$ cat src/rtl/seq_loop_accumulator.sv
// Sequential break/continue accumulation loop: one loop index per clock,
// start/busy/done handshake, results held from completion until the next accepted start.
module seq_loop_accumulator #(
    parameter int DATA_W = 8,
    parameter int IDX_W  = 4
) (
    input  logic              clk,
    input  logic              rst_n,
    input  logic              sla_start,
    input  logic [IDX_W-1:0]  sla_limit,
    input  logic [IDX_W-1:0]  sla_break_at,
    input  logic [IDX_W-1:0]  sla_continue_at,
    input  logic [DATA_W-1:0] sla_data_in,
    output logic              sla_busy,
    output logic              sla_done,
    output logic [DATA_W-1:0] sla_result,
    output logic [IDX_W:0]    sla_iter_count,
    output logic [1:0]        sla_exit_code
);

    typedef enum logic [1:0] {
        S_IDLE = 2'd0,
        S_RUN  = 2'd1,
        S_DONE = 2'd2
    } state_t;

    localparam logic [1:0] EXIT_LIMIT = 2'b00;
    localparam logic [1:0] EXIT_BREAK = 2'b01;
    localparam logic [1:0] EXIT_ZERO  = 2'b10;

    localparam logic [IDX_W-1:0] IDX_ONE  = IDX_W'(1);
    localparam logic [IDX_W:0]   ITER_ONE = (IDX_W + 1)'(1);

    state_t              state_q,      state_d;
    logic [IDX_W-1:0]    limit_q,      limit_d;
    logic [IDX_W-1:0]    break_at_q,   break_at_d;
    logic [IDX_W-1:0]    cont_at_q,    cont_at_d;
    logic [DATA_W-1:0]   data_q,       data_d;
    logic [DATA_W-1:0]   acc_q,        acc_d;
    logic [IDX_W-1:0]    idx_q,        idx_d;
    logic [DATA_W-1:0]   result_q,     result_d;
    logic [IDX_W:0]      iter_count_q, iter_count_d;
    logic [1:0]          exit_code_q,  exit_code_d;

    logic [DATA_W-1:0]   acc_step;
    logic                hit_break;
    logic                hit_last;

    // Value of the accumulator after executing the current index.
    always_comb begin
        hit_break = (idx_q == break_at_q);
        hit_last  = (idx_q == (limit_q - IDX_ONE));
        acc_step  = acc_q;
        if (hit_break) begin
            acc_step = acc_q | data_q;
        end else if (idx_q == cont_at_q) begin
            acc_step = acc_q + DATA_W'(limit_q);
        end else begin
            case (idx_q[1:0])
                2'b00:   acc_step = acc_q + data_q;
                2'b01:   acc_step = acc_q ^ data_q;
                2'b10:   acc_step = acc_q & data_q;
                default: acc_step = acc_q | data_q;
            endcase
        end
    end

    always_comb begin
        state_d      = state_q;
        limit_d      = limit_q;
        break_at_d   = break_at_q;
        cont_at_d    = cont_at_q;
        data_d       = data_q;
        acc_d        = acc_q;
        idx_d        = idx_q;
        result_d     = result_q;
        iter_count_d = iter_count_q;
        exit_code_d  = exit_code_q;

        case (state_q)
            S_IDLE: begin
                if (sla_start) begin
                    limit_d    = sla_limit;
                    break_at_d = sla_break_at;
                    cont_at_d  = sla_continue_at;
                    data_d     = sla_data_in;
                    acc_d      = '0;
                    idx_d      = '0;
                    if (sla_limit == '0) begin
                        state_d      = S_DONE;
                        result_d     = '0;
                        iter_count_d = '0;
                        exit_code_d  = EXIT_ZERO;
                    end else begin
                        state_d = S_RUN;
                    end
                end
            end

            S_RUN: begin
                acc_d = acc_step;
                // Outputs are published only on the edge that enters DONE.
                if (hit_break || hit_last) begin
                    state_d      = S_DONE;
                    result_d     = acc_step;
                    iter_count_d = {1'b0, idx_q} + ITER_ONE;
                    exit_code_d  = hit_break ? EXIT_BREAK : EXIT_LIMIT;
                end else begin
                    idx_d = idx_q + IDX_ONE;
                end
            end

            S_DONE: begin
                state_d = S_IDLE;
            end

            default: begin
                state_d = S_IDLE;
            end
        endcase
    end

    always_ff @(posedge clk) begin
        if (!rst_n) begin
            state_q      <= S_IDLE;
            limit_q      <= '0;
            break_at_q   <= '0;
            cont_at_q    <= '0;
            data_q       <= '0;
            acc_q        <= '0;
            idx_q        <= '0;
            result_q     <= '0;
            iter_count_q <= '0;
            exit_code_q  <= '0;
        end else begin
            state_q      <= state_d;
            limit_q      <= limit_d;
            break_at_q   <= break_at_d;
            cont_at_q    <= cont_at_d;
            data_q       <= data_d;
            acc_q        <= acc_d;
            idx_q        <= idx_d;
            result_q     <= result_d;
            iter_count_q <= iter_count_d;
            exit_code_q  <= exit_code_d;
        end
    end

    assign sla_busy       = (state_q == S_RUN);
    assign sla_done       = (state_q == S_DONE);
    assign sla_result     = result_q;
    assign sla_iter_count = iter_count_q;
    assign sla_exit_code  = exit_code_q;

endmodule

$ cat config.mk
export PLATFORM = asap7
export DESIGN_NAME = seq_loop_accumulator
export DESIGN_NICKNAME = d
export VERILOG_FILES = /design/src/rtl/seq_loop_accumulator.sv
export SDC_FILE = /design/constraint.sdc
export NUM_CORES = 1
export LEC_CHECK = 0
export ABC_AREA = 1
export BUFFER_PORTS_ARGS = -buffer_cell BUFx4_ASAP7_75t_R
export CAP_MARGIN = 15
export CORE_MARGIN = 2
export CORE_UTILIZATION = 30
export CORNER = BC
export CTS_CLUSTER_DIAMETER = 50
export CTS_CLUSTER_SIZE = 8
export DETAILED_ROUTE_END_ITERATION = 7
export HOLD_SLACK_MARGIN = 6.0
export PLACE_DENSITY = 0.51
export SLEW_MARGIN = 25
export SYNTH_ARGS = -nofsm -noshare
export SYNTH_HDL_FRONTEND = slang
export SYNTH_SLANG_ARGS = --single-unit
$ cat constraint.sdc
# times in ps, capacitances in fF
create_clock -name clk -period 280 [get_ports clk]
set_input_delay 28 -clock clk [delete_from_list [all_inputs] [get_ports clk]]
set_output_delay 28 -clock clk [all_outputs]
set_load 5 [all_outputs]
=== After elaboration in Yosys (flattened, before gate mapping) ===
Cells that the tools add are included.

* Multiplexer cells: 25
* $add $sub $neg: 5
* Bitwise logic cells: 3
* Reductions and logical operators: 10
* Equal/unequal tests: 11

{| class="wikitable"
|+ Operator list
! cell !! count
|-
| 2-to-1 mux 8 bit || 6
|-
| one-hot mux 8 bit (2 select lines) || 2
|-
| one-hot mux 8 bit (3 select lines) || 1
|-
| 2-to-1 mux 5 bit || 3
|-
| equality test 4 bit || 3
|-
| 2-to-1 mux 2 bit || 6
|-
| one-hot mux 5 bit (2 select lines) || 1
|-
| adder 8 x 4 -> 8 bit || 1
|-
| adder 8 bit || 1
|-
| AND 8 bit || 1
|-
| 2-to-1 mux 4 bit || 2
|-
| bitwise OR 8 bit || 1
|-
| one-hot mux 2 bit (2 select lines) || 2
|-
| one-hot mux 4 bit (2 select lines) || 1
|-
| bitwise XOR 8 bit || 1
|-
| != test 2 bit (second input constant) || 3
|-
| AND reduction 2 bit || 3
|-
| adder 4 x 1 -> 5 bit (second input constant) || 1
|-
| adder 4 x 1 -> 4 bit (second input constant) || 1
|-
| equality test 2 x 1 -> 1 bit (second input constant) || 2
|-
| equality test 2 bit (second input constant) || 2
|-
| zero test 2 bit || 2
|-
| zero test 4 bit || 1
|-
| AND reduction 4 bit || 1
|-
| other kinds (6) || 6
|}

* Register bits: 49
* Word-level logic and storage cells: 64
* Output and inout bits: 17

=== Depth between registers and ports, before layout ===
Gate-level depths: netlist (run 1).

* Depth after elaboration: 6
* Depth in mapped cells: 11
* Depth with buffers taken out: 11

=== Worst setup path before layout (run 1) ===
No wires, ideal clock.

* Path kind: register to register
* From: register acc_q[1]
* To: register result_q[6], in the netlist sla_result[6]
* Cell stages (with the launch flop): 10
* Data arrival time: 218.8 ps
* Setup time: 15.1 ps
* Data required time: 264.9 ps
* Path slack: 46.0 ps
* Path buffers: 0
* Cells stage by stage: DFFHQNx1 INVx1 FAx1 OAI22x1 OAI21x1 NOR3x1 XOR2x2 OA21x2 AOI21x1 AOI21x1

* Longest elaborated chain between the ends: 6
* Elaborated cells on any way between the ends: 7
* Classes of those cells: add/sub: 2; mux: 5

{| class="wikitable"
|+ Ends and longest elaborated chain
! item !! line !! source
|-
| start: declaration || 39 || <nowiki>logic [DATA_W-1:0] acc_q, acc_d;</nowiki>
|-
| start signal: assignment || 130 || <nowiki>acc_q <= '0;</nowiki>
|-
| start signal: assignment || 141 || <nowiki>acc_q <= acc_d;</nowiki>
|-
| adder 8 bit || 60 || <nowiki>2'b00: acc_step = acc_q + data_q;</nowiki>
|-
| one-hot mux 8 bit (3 select lines) || 59 || <nowiki>case (idx_q[1:0])</nowiki>
|-
| 2-to-1 mux 8 bit (*) || 56 || <nowiki>end else if (idx_q == cont_at_q) begin</nowiki>
|-
| 2-to-1 mux 8 bit (*) || 54 || <nowiki>if (hit_break) begin</nowiki>
|-
| 2-to-1 mux 8 bit (*) || 103 || <nowiki>if (hit_break || hit_last) begin</nowiki>
|-
| one-hot mux 8 bit (2 select lines) (*) || 80 || <nowiki>case (state_q)</nowiki>
|-
| end signal: assignment || 143 || <nowiki>result_q <= result_d;</nowiki>
|-
| end: declaration || 41 || <nowiki>logic [DATA_W-1:0] result_q, result_d;</nowiki>
|}

Mark *: on every way between the ends. The rest lies on a longest branch, timed or not. The select of a mux whose other input is x is not followed.
A chain may end at the register's enable or synchronous reset.

=== Worst setup path after layout (run 1) ===
* From: register acc_q[1]
* To: register acc_q[6]

* Longest elaborated chain between the ends: 5
* Elaborated cells on any way between the ends: 6
* Classes of those cells: add/sub: 2; mux: 4

{| class="wikitable"
|+ Ends and longest elaborated chain
! item !! line
|-
| adder 8 bit || 60
|-
| one-hot mux 8 bit (3 select lines) || 59
|-
| 2-to-1 mux 8 bit (*) || 56
|-
| 2-to-1 mux 8 bit (*) || 54
|-
| one-hot mux 8 bit (2 select lines) (*) || 80
|}

Mark *: on every way between the ends. The rest lies on a longest branch, timed or not.

==> results.txt, run 1 <==
Sw frac = 39.8%
Area grow syn2layout = 14.4%
Pre-antenna DRT Iters = 4
Avg Vias per Cell = 6.24
P_int = 718 µW
Clock Latency Late Sink = 45 ps
Leakage = 0.0333 µW
Comb pwr share = 49.7%
CTS H-tree depth = 2
DRC = 0
Post-CTS Hold Fix Bufs = 0
Critical Path AT = 282 ps
Via count = 3168
Fin crit period = 247 ps
Setup TNS Final = 0 ps
Ant diodes = 0
Tightest Pin Transition = 100 ps
Worst path required time = 315 ps
1st-iter DRT viols = 48
Post-synth ARST share = 0%
Post-Synthesis Cells = 384
Crit Path Max Fanout = 4
Initial Util = 30.9%
Syn_nets = 410
CTS tree = done
GRT Total Usage = 4.46%
Overflow after GRT = 0
Pwr dens = 22500 mW/mm²
Fraction of power consumed by sequential logic = 34.2%
Setup CP Type = reg -> reg
Final-report setup violation count = 0
Routed wire length = 971 µm
# resized after CTS = 0
RSZ-0062 raised after global routing = no
Yosys warns = 1
Final hold vios = 0
Cell taking the most area after synthesis = DFFHQNx1
Period utilization = 88.3%
First-pass GRT wire length = 1540 µm
Clk network pwr share = 16.0%
Unique masters post-synth = 33
Peak VDD IR = 4740 µV
Clk_skew = 3.52 ps
Total CTS buffers = 5
ANT nets after route = 0
Ys flop type = DFFHQNx1
Net Sw Power = 476 µW
Vias in the first global route = 3134
Core area = 150 µm²
Max-capacitance violation count = 0
Placed Cells = 500
CTS Buffer Depth = 2
Clock sinks = 49
Routed len/inst = 1.91 µm
CP Capture Type = flop
Avg Inst Size Synth = 0.121 µm²
Post-CTS setup buffer count = 0
Most frequent cells in the layout = DFFHQNx1 (49), INVx1 (48), AO21x1 (45)
Synth top area share = 30.8%
Die span in x = 16.4 µm
Share of layout cells above drive strength 1 = 31.8%
Die H = 16.4 µm
Synth area leaders = DFFHQNx1 (31%), AOI21x1 (8.5%), AO21x1 (8.5%)
Fmax = 4040 MHz
Rel. slew slack = 68.7%
Root Driver = BUFx4
Final net count = 443
IO Port Bufs = 39
Commonest non-fill, non-tap cell in the layout = DFFHQNx1
Register area share after synthesis = 30.8%
Outcome = finished, final reports clean
#FFs+latches synth = 49
Detailed placement HPWL = 791 µm
HP Class = in -> reg
Final Max Slew Viols = 0
Synthesized area = 46.4 µm²
Crit path launch type = flop
Boundary Pins = 40
Largest net degree at the start of global routing = 37
Rows = 45
Reg clk slew, reported paths = 23 ps
Die footprint = 270 µm²
Non-filler cells, final = 508
RePlAce Congestion = 0.576
Yosys cell counts (all sizes together), types with 9 or more instances:
| library cell | number |
|---|---|
| INV | 51 |
| DFFHQN | 49 |
| NOR2 | 46 |
| AO21 | 45 |
| AOI21 | 34 |
| AND2 | 27 |
| NAND2 | 23 |
| XOR2 | 22 |
| BUF | 18 |
| OA21 | 13 |
| OR4 | 11 |
| OA211 | 9 |
| OAI21 | 9 |
kinds of logic (layout without fill, tap and decap cells):
family / count (synthesis) / in the layout / synth area share, %
buffers and inverters: 69 / 103 / 8.17
adder cells (fa/ha/maj): 3 / 3 / 1.32
flip-flops: 49 / 49 / 30.8
XOR/XNOR: 25 / 25 / 8.67
AND/OR/NAND/NOR: 117 / 117 / 23.1
AO/OA/AOI/OAI: 121 / 121 / 27.9
power groups by stage:
stage	clock network [µW]	logic [µW]	registers, µW
2_1_floorplan	0	527	398
3_3_place_gp	0	599	421
3_5_place_dp	0	599	422
4_1_cts	195	601	410
5_1_grt	202	623	414
6_report	191	594	409
flip-flops by register name, indices dropped and copies added, names as in the netlist:
name	cells
sla_result	8
break_at_q	4
sla_exit_code	2
limit_q	4
sla_iter_count	5
state_q	2
data_q	8
idx_q	4
cont_at_q	4
acc_q	8
through the flow:
step	hold WS [ps]	setup WS [ps]	utilization [%]	total power (µW)	instance area, µm²
global placement	36.4	34.3	34.6	1020	52.0
finish	12.9	32.7	35.3	1190	53.1
global route	10.3	23.8	35.3	1240	53.1
CTS	12.0	33.3	35.3	1210	53.1
floorplan	35.1	46.0	-	925	46.4
detailed placement	36.7	33.7	34.6	1020	52.0
per-layer routing:
| metal | global-route usage, % | wire length, µm | vias to the layer above |
|---|---|---|---|
| M2 | 8.66 | 365 | 1702 |
| M5 | 1.22 | 34 | 0 |
| M3 | 9.96 | 507 | 116 |
| M7 | 0 | 0 | - |
| M6 | 0 | 0 | 0 |
| M4 | 1.61 | 64 | 34 |
| M1 | - | - | 1316 |
critical path: stages, from the launching register on:
cell and delay (ps):
DFFHQNx1 55, INVx1 23, FAx1 37, OAI22x1 16, OAI21x1 19, NOR3x1 20, XOR2x2 29, OA21x2 16
AOI21x1 11, AOI21x1 10
layout make-up:
cell class / count / area [µm²]
timing repair buffer: 44 / 4.42
fill: 774 / 97.2
sequential: 49 / 14.3
tap: 90 / 2.62
clock inverter: 2 / 0.175
clock buffer: 6 / 0.948
inverter: 51 / 2.30
multi-input combinational: 266 / 28.3
worst paths after layout:
path         slack [ps]  cells past startpoint           endpoint         startpoint
max                  33                      9           acc_q[6]           acc_q[1]
min                  13                      3          data_q[5]     sla_data_in[5]
max reg2reg          33                      9           acc_q[6]           acc_q[1]
min reg2reg          37                      1  sla_iter_count[2]  sla_iter_count[2]
Note: power is estimated with default switching activity, not from simulation.
==> run 2, diff against run 1 <==
- CELL_PAD_IN_SITES_DETAIL_PLACEMENT: not set -> 0
- CELL_PAD_IN_SITES_GLOBAL_PLACEMENT: not set -> 1
- GPL_TIMING_DRIVEN: not set -> 0
- PLACE_DENSITY: 0.51 -> 0.61
- clock period: 280 -> 310 ps (I/O delays scaled with it)
==> run 2 against run 1 <==
  * Clock power decreased by 8%
  * Power decreased by 7.9%
  * Global-route usage increased by 0.36 points
  * Non-clock buffer count increased by 13
  * Hold slack improved by 1.1 ps
  * Design area increased by 2.0%
  * Clock-buffer cell count increased by 1
  * First-iteration DRC count increased by 48%
  * Critical path type unchanged
  * Wire length increased by 5.9%
  * Largest cell class unchanged
==> results.txt, run 2 (same netlist as run 1, synthesis figures left out) <==
Outcome = finished, final reports clean
Post-CTS Hold Fix Bufs = 0 (unchanged)
Root Driver = BUFx4
Detailed placement HPWL = 849 µm (+7.4%)
Setup TNS Final = 0 ps (unchanged)
Routed len/inst = 1.97 µm (+3.2%)
Rel. slew slack = 81.0% (+12 points)
Placed Cells = 513 (+2.6%)
HP Class = in -> reg
Pre-antenna DRT Iters = 2 (-2)
Share of layout cells above drive strength 1 = 33.9% (+2.1 points)
RSZ-0062 raised after global routing = no
Clock Latency Late Sink = 45 ps (about the same)
Rows = 45 (unchanged)
Critical Path AT = 288 ps (+6 ps)
Worst path buffer plus inverter count = 1 (unchanged)
Fin crit period = 254 ps (+6.59 ps)
Post-CTS setup buffer count = 0 (unchanged)
Final core utilization = 36.0% (+0.71 points)
Worst path required time = 344 ps (+30 ps)
Area grow syn2layout = 16.7%
# resized after CTS = 0 (unchanged)
DRC = 0 (unchanged)
CTS tree = done
CTS H-tree depth = 2 (unchanged)
Routed wire length = 1030 µm (+5.9%)
Die footprint = 270 µm² (unchanged)
Final-report setup violation count = 0 (unchanged)
Commonest non-fill, non-tap cell in the layout = DFFHQNx1
Leakage = 0.0344 µW (+3.3%)
GRT Total Usage = 4.82% (+0.36 points)
Final net count = 456 (+2.9%)
Ant diodes = 0 (unchanged)
Peak VDD IR = 3950 µV (-17%)
Overall power = 1100 µW (-7.9%)
First-pass GRT wire length = 1620 µm (+4.9%)
IO Port Bufs = 39 (unchanged)
Tightest Pin Transition = 60.8 ps (-39.3 ps)
Max-capacitance violation count = 0 (unchanged)
Fmax = 3940 MHz (-2.6%)
Core area = 150 µm² (unchanged)
Via count = 3241 (+2.3%)
Cells along the critical path = INVx1 > FAx1 > OAI22x1 > OAI21x1 > NOR3x1 > XOR2x2 > OA21x2 > AOI21x1 > AOI21x1
RePlAce Congestion = 0.555 (-3.7%)
Max incr delay on CP = 56 ps (about the same)
Largest net degree at the start of global routing = 16 (-57%)
Non-filler cells, final = 521 (+2.6%)
Pwr dens = 20300 mW/mm² (-9.8%)
Vias in the first global route = 3152 (+0.57%)
Hold path cells = 4 (+1)
Crit path launch type = flop
Fillers = 782 (+1.0%)
ANT nets after route = 0 (unchanged)
Crit-path slowest cell = DFFHQNx1
CP top delay family = compound AO/OA/AOI/OAI gates
Boundary Pins = 40 (unchanged)
Storage cell area = 14.3 µm² (unchanged)
Reg clk slew, reported paths = 22 ps (about the same)
Final hold slack = 14.0 ps (+1.06 ps)
Crit Path Max Fanout = 4 (unchanged)
CP Capture Type = flop
Most frequent CP cell = AOI21x1
Critical Path Stages = 9 (unchanged)
Overflow after GRT = 0 (unchanged)
CTS Buffer Depth = 2 (unchanged)
Most frequent cells in the layout = DFFHQNx1 (49), INVx1 (48), AO21x1 (45)
Multi-input gate area = 28.3 µm² (unchanged)
Initial Util = 30.9% (unchanged)
Avg Vias per Cell = 6.22 (-0.25%)
Die span in x = 16.4 µm (unchanged)
1st-iter DRT viols = 71 (+48%)
Clock sinks = 49 (unchanged)
Period utilization = 81.9% (-6.4 points)
Die H = 16.4 µm (unchanged)
Final Max Slew Viols = 0 (unchanged)
Clk_skew = 2.97 ps (-0.555 ps)
R2r worst-path depth = 9 (unchanged)
Setup CP Type = reg -> reg
Total CTS buffers = 5 (unchanged)
Final hold vios = 0 (unchanged)
run 2: power breakdown:
| part | switching (µW) | internal [µW] | total [µW] |
|---|---|---|---|
| logic | 312 | 257 | 569 |
| clock network | 84.3 | 91.1 | 175 |
| registers | 39.6 | 315 | 355 |
run 2: final cells by class:
class | count | share of cell area [%]
Clock inverter | 1 | 0.135
Timing Repair Buffer | 39 | 7.35
Multi-Input combinational cell | 266 | 52.3
Buffer | 18 | 2.75
Tap cell | 90 | 4.85
Clock buffer | 7 | 1.97
Inverter | 51 | 4.25
Sequential cell | 49 | 26.4
run 2: worst reg2reg max path, stage by stage, from the launching register on:
cell and delay, ps:
DFFHQNx1 56, INVx1 23, FAx1 38, OAI22x1 17, OAI21x1 20, NOR3x1 23, XOR2x2 29, OA21x2 16
AOI21x1 11, AOI21x1 10
run 2: layer usage:
metal	vias up	wire [µm]	global-route usage (%)	share of wire, %
M6	0	0	0	0
M4	29	60	2.00	5.8
M1	1343	-	-	-
M3	97	509	9.87	50
M2	1772	428	10.2	42
M7	-	0	0	0
M5	0	29	1.23	2.8
run 2: path summary, 6_finish.rpt:
check,to,from,slack (ps)
worst min register to register,sla_iter_count[2],sla_iter_count[2],37
worst max-delay path,acc_q[6],acc_q[1],56
worst min-delay path,sla_result[1],rst_n,14
worst max register to register,acc_q[6],acc_q[1],56
run 2: through the flow:
stage	worst slack, ps	cell area, µm²
final	56.1	54.2
after global routing	47.7	54.2
after CTS	56.0	54.2
after detailed placement	58.7	53.0
after global placement	60.4	53.0
after floorplan	76.0	46.4
==> run 3, diff against run 2 <==
- ABC_AREA: 1 -> 0
- PLACE_DENSITY: 0.61 -> 0.62
- clock period: 310 -> 230 ps (I/O delays scaled with it)
==> run 3 against run 2 <==
  * The run now ends with negative setup slack unresolved
  * Maximum frequency up 5.7%
  * Core utilization up 2.8 points
  * Area after synthesis down 1.9%
  * Power up 15%
  * Hold slack worse by 3.0 ps
  * Critical path type unchanged
  * Critical endpoint is now acc_q[7]
==> results.txt, run 3 <==
Commonest non-fill, non-tap cell in the layout = DFFHQNx1
Die H = 16.3 µm (-0.73%)
Reg clk slew, reported paths = 23 ps (about the same)
DR WL M4 = 70 µm (+17%)
Synth top area share = 31.4% (+0.60 points)
Synth area leaders = DFFHQNx1 (31%), OA211x2 (10%), NAND2x1 (6.3%)
Synth cell count leaders = DFFHQNx1 (49), OA211x2 (40), NAND2x1 (33)
Rows = 45 (unchanged)
Top Layer Used = M5
Non-filler cells, final = 534 (+2.5%)
Final net count = 469 (+2.9%)
Cell taking the most area after synthesis = DFFHQNx1
Area grow syn2layout = 27.1%
Detailed placement HPWL = 796 µm (-6.3%)
Via count = 3423 (+5.6%)
CTS tree = done
Final-report setup violation count = 10 (+10)
CP Capture Type = flop
Cells along the critical path = BUFx6f > NOR2x2 > FAx1 > MAJx2 > MAJx2 > OR4x1 > XNOR2x2 > AO221x1 > OAI21x1 > OA211x2
RSZ-0062 raised after global routing = yes
Boundary Pins = 40 (unchanged)
CP top delay family = adder cells
Outcome = finished, violations left
Initial Util = 30.6% (-0.32 points)
HP Class = in -> reg
Die span in x = 16.3 µm (-0.73%)
Critical Path AT = 277 ps (-12 ps)
Yosys warns = 1 (unchanged)
Die footprint = 266 µm² (-1.5%)
Setup CP Type = reg -> reg
Peak VDD IR = 4180 µV (+6.0%)
Failing checks = negative setup slack
Final Instance Area = 57.8 µm² (+6.8%)
Clock sinks = 49 (unchanged)
Most frequent cell after synthesis = DFFHQNx1
Avg Inst Size Synth = 0.130 µm² (+7.3%)
Crit-path slowest cell = DFFHQNx1
Max incr delay on CP = 40 ps (-16 ps)
1st-iter DRT viols = 56 (-21%)
Cell Area, Placed = 52.2 µm² (-1.5%)
Most frequent CP cell = MAJx2
Clock Latency Late Sink = 45 ps (about the same)
Final hold slack = 11.0 ps (-3.01 ps)
Pre-antenna DRT Iters = 3 (+1)
Worst Setup Slack, final = -10.2 ps (-66.2 ps)
Total CTS buffers = 5 (unchanged)
M3 wire len = 528 µm (+3.7%)
Post-Synthesis Cells = 351 (-8.6%)
Period utilization = 104% (+23 points)
#FFs+latches synth = 49 (unchanged)
Rel. slew slack = 83.2% (+2.2 points)
M2 WL = 485 µm (+13%)
Routed len/inst = 2.09 µm (+5.8%)
Fin crit period = 240 ps (-13.8 ps)
Fmax = 4160 MHz (+5.7%)
Final hold vios = 0 (unchanged)
Most frequent cells in the layout = DFFHQNx1 (45), BUFx4 (43), OA211x2 (40)
Max-capacitance violation count = 0 (unchanged)
DRC = 0 (unchanged)
Crit path launch type = flop
Pwr dens = 21900 mW/mm² (+8.1%)
Ys flop type = DFFHQNx1
Worst path required time = 266 ps (-78 ps)
Syn_nets = 377 (-8.0%)
Crit Path Max Fanout = 4 (unchanged)
IO Port Bufs = 38 (-2.6%)
ANT nets after route = 0 (unchanged)
Ant diodes = 0 (unchanged)
Routed wire length = 1120 µm (+8.5%)
Final Max Slew Viols = 0 (unchanged)
Avg Vias per Cell = 6.41 (+3.0%)
Largest net degree at the start of global routing = 16 (unchanged)
Unique masters post-synth = 38 (+15%)
Worst path buffer plus inverter count = 1 (unchanged)
GRT Total Usage = 5.06% (+0.23 points)
First-pass GRT wire length = 1690 µm (+4.6%)
Root Driver = BUFx4
Tightest Pin Transition = 53.9 ps (-6.91 ps)
Post-synth ARST share = 0% (unchanged)
Share of layout cells above drive strength 1 = 56.3% (+22 points)
Leakage = 0.0416 µW (+21%)
Core area = 149 µm² (-0.87%)
Clk_skew = 3.60 ps (+0.635 ps)
CTS Buffer Depth = 2 (unchanged)
Overflow after GRT = 0 (unchanged)
Final core utilization = 38.8% (+2.8 points)
RePlAce Congestion = 0.554 (-0.18%)
Register area share after synthesis = 31.4% (+0.60 points)
CTS H-tree depth = 2 (unchanged)
Setup TNS Final = -51.8 ps (-51.8 ps)
Vias in the first global route = 3075 (-2.4%)
Placed Cells = 479 (-6.6%)
Synthesized area = 45.5 µm² (-1.9%)
-- run 3: cells by family (layout without fill, tap and decap cells) --
| group | after synthesis | after routing | synth area share (%) |
|---|---|---|---|
| buf+inv | 59 | 152 | 8.30 |
| compound gates | 109 | 109 | 26.6 |
| flops | 49 | 49 | 31.4 |
| simple gates | 96 | 96 | 20.3 |
| xor+xnor | 30 | 30 | 10.7 |
| fa+ha+maj | 8 | 8 | 2.79 |
-- run 3: stage by stage --
step	power (µW)	worst slack, ps
final	1270	-10.2
after global routing	1310	-17.1
after CTS	1270	-19.3
after detailed placement	994	-39.8
after global placement	992	-38.5
after floorplan	899	-15.5
-- run 3: what timing repair did --
item / 4_1_cts / 5_1_grt
resized for setup: 16 / 4
setup endpoints to repair: 24 / 23
pin swaps: 20 / 24
endpoints found under the hold margin: 21 / 0
setup buffers: 19 / 7
hold buffers: 21 / 0
gates cloned: 2 / 0
-- run 3: layout make-up --
type	count	area (µm²)
Buffer	25	2.32
Clock buffer	8	1.14
Fill cell	764	91.1
Inverter	32	1.43
Multi-Input combinational cell	243	27.8
Sequential cell	49	14.3
Tap cell	90	2.62
Timing Repair Buffer	87	8.15
-- run 3: power breakdown --
| part | internal (µW) | switching, µW | leakage [µW] |
|---|---|---|---|
| clock network | 126 | 113 | 0.000968 |
| logic | 322 | 278 | 0.0325 |
| registers | 392 | 37.2 | 0.00813 |
-- run 3: tightest hold or removal path, delay by kind of cell --
kind	cells	cell delay, ps
AOI/OAI and AO/OA	2	27
buffers and inverters	1	18
-- run 3: layer usage --
metal	vias up	track usage (%)
M5	0	1.36
M4	22	1.45
M1	1386	-
M7	-	0
M6	0	0
M3	122	9.83
M2	1893	11.9
-- run 3: path summary, 6_finish.rpt --
kind / from / to / slack, ps / cells past startpoint
max reg2reg: limit_q[0] / acc_q[7] / -10 / 10
min reg2reg: sla_result[6] / sla_result[6] / 46 / 2
max: limit_q[0] / acc_q[7] / -10 / 10
min: rst_n / sla_result[3] / 11 / 3
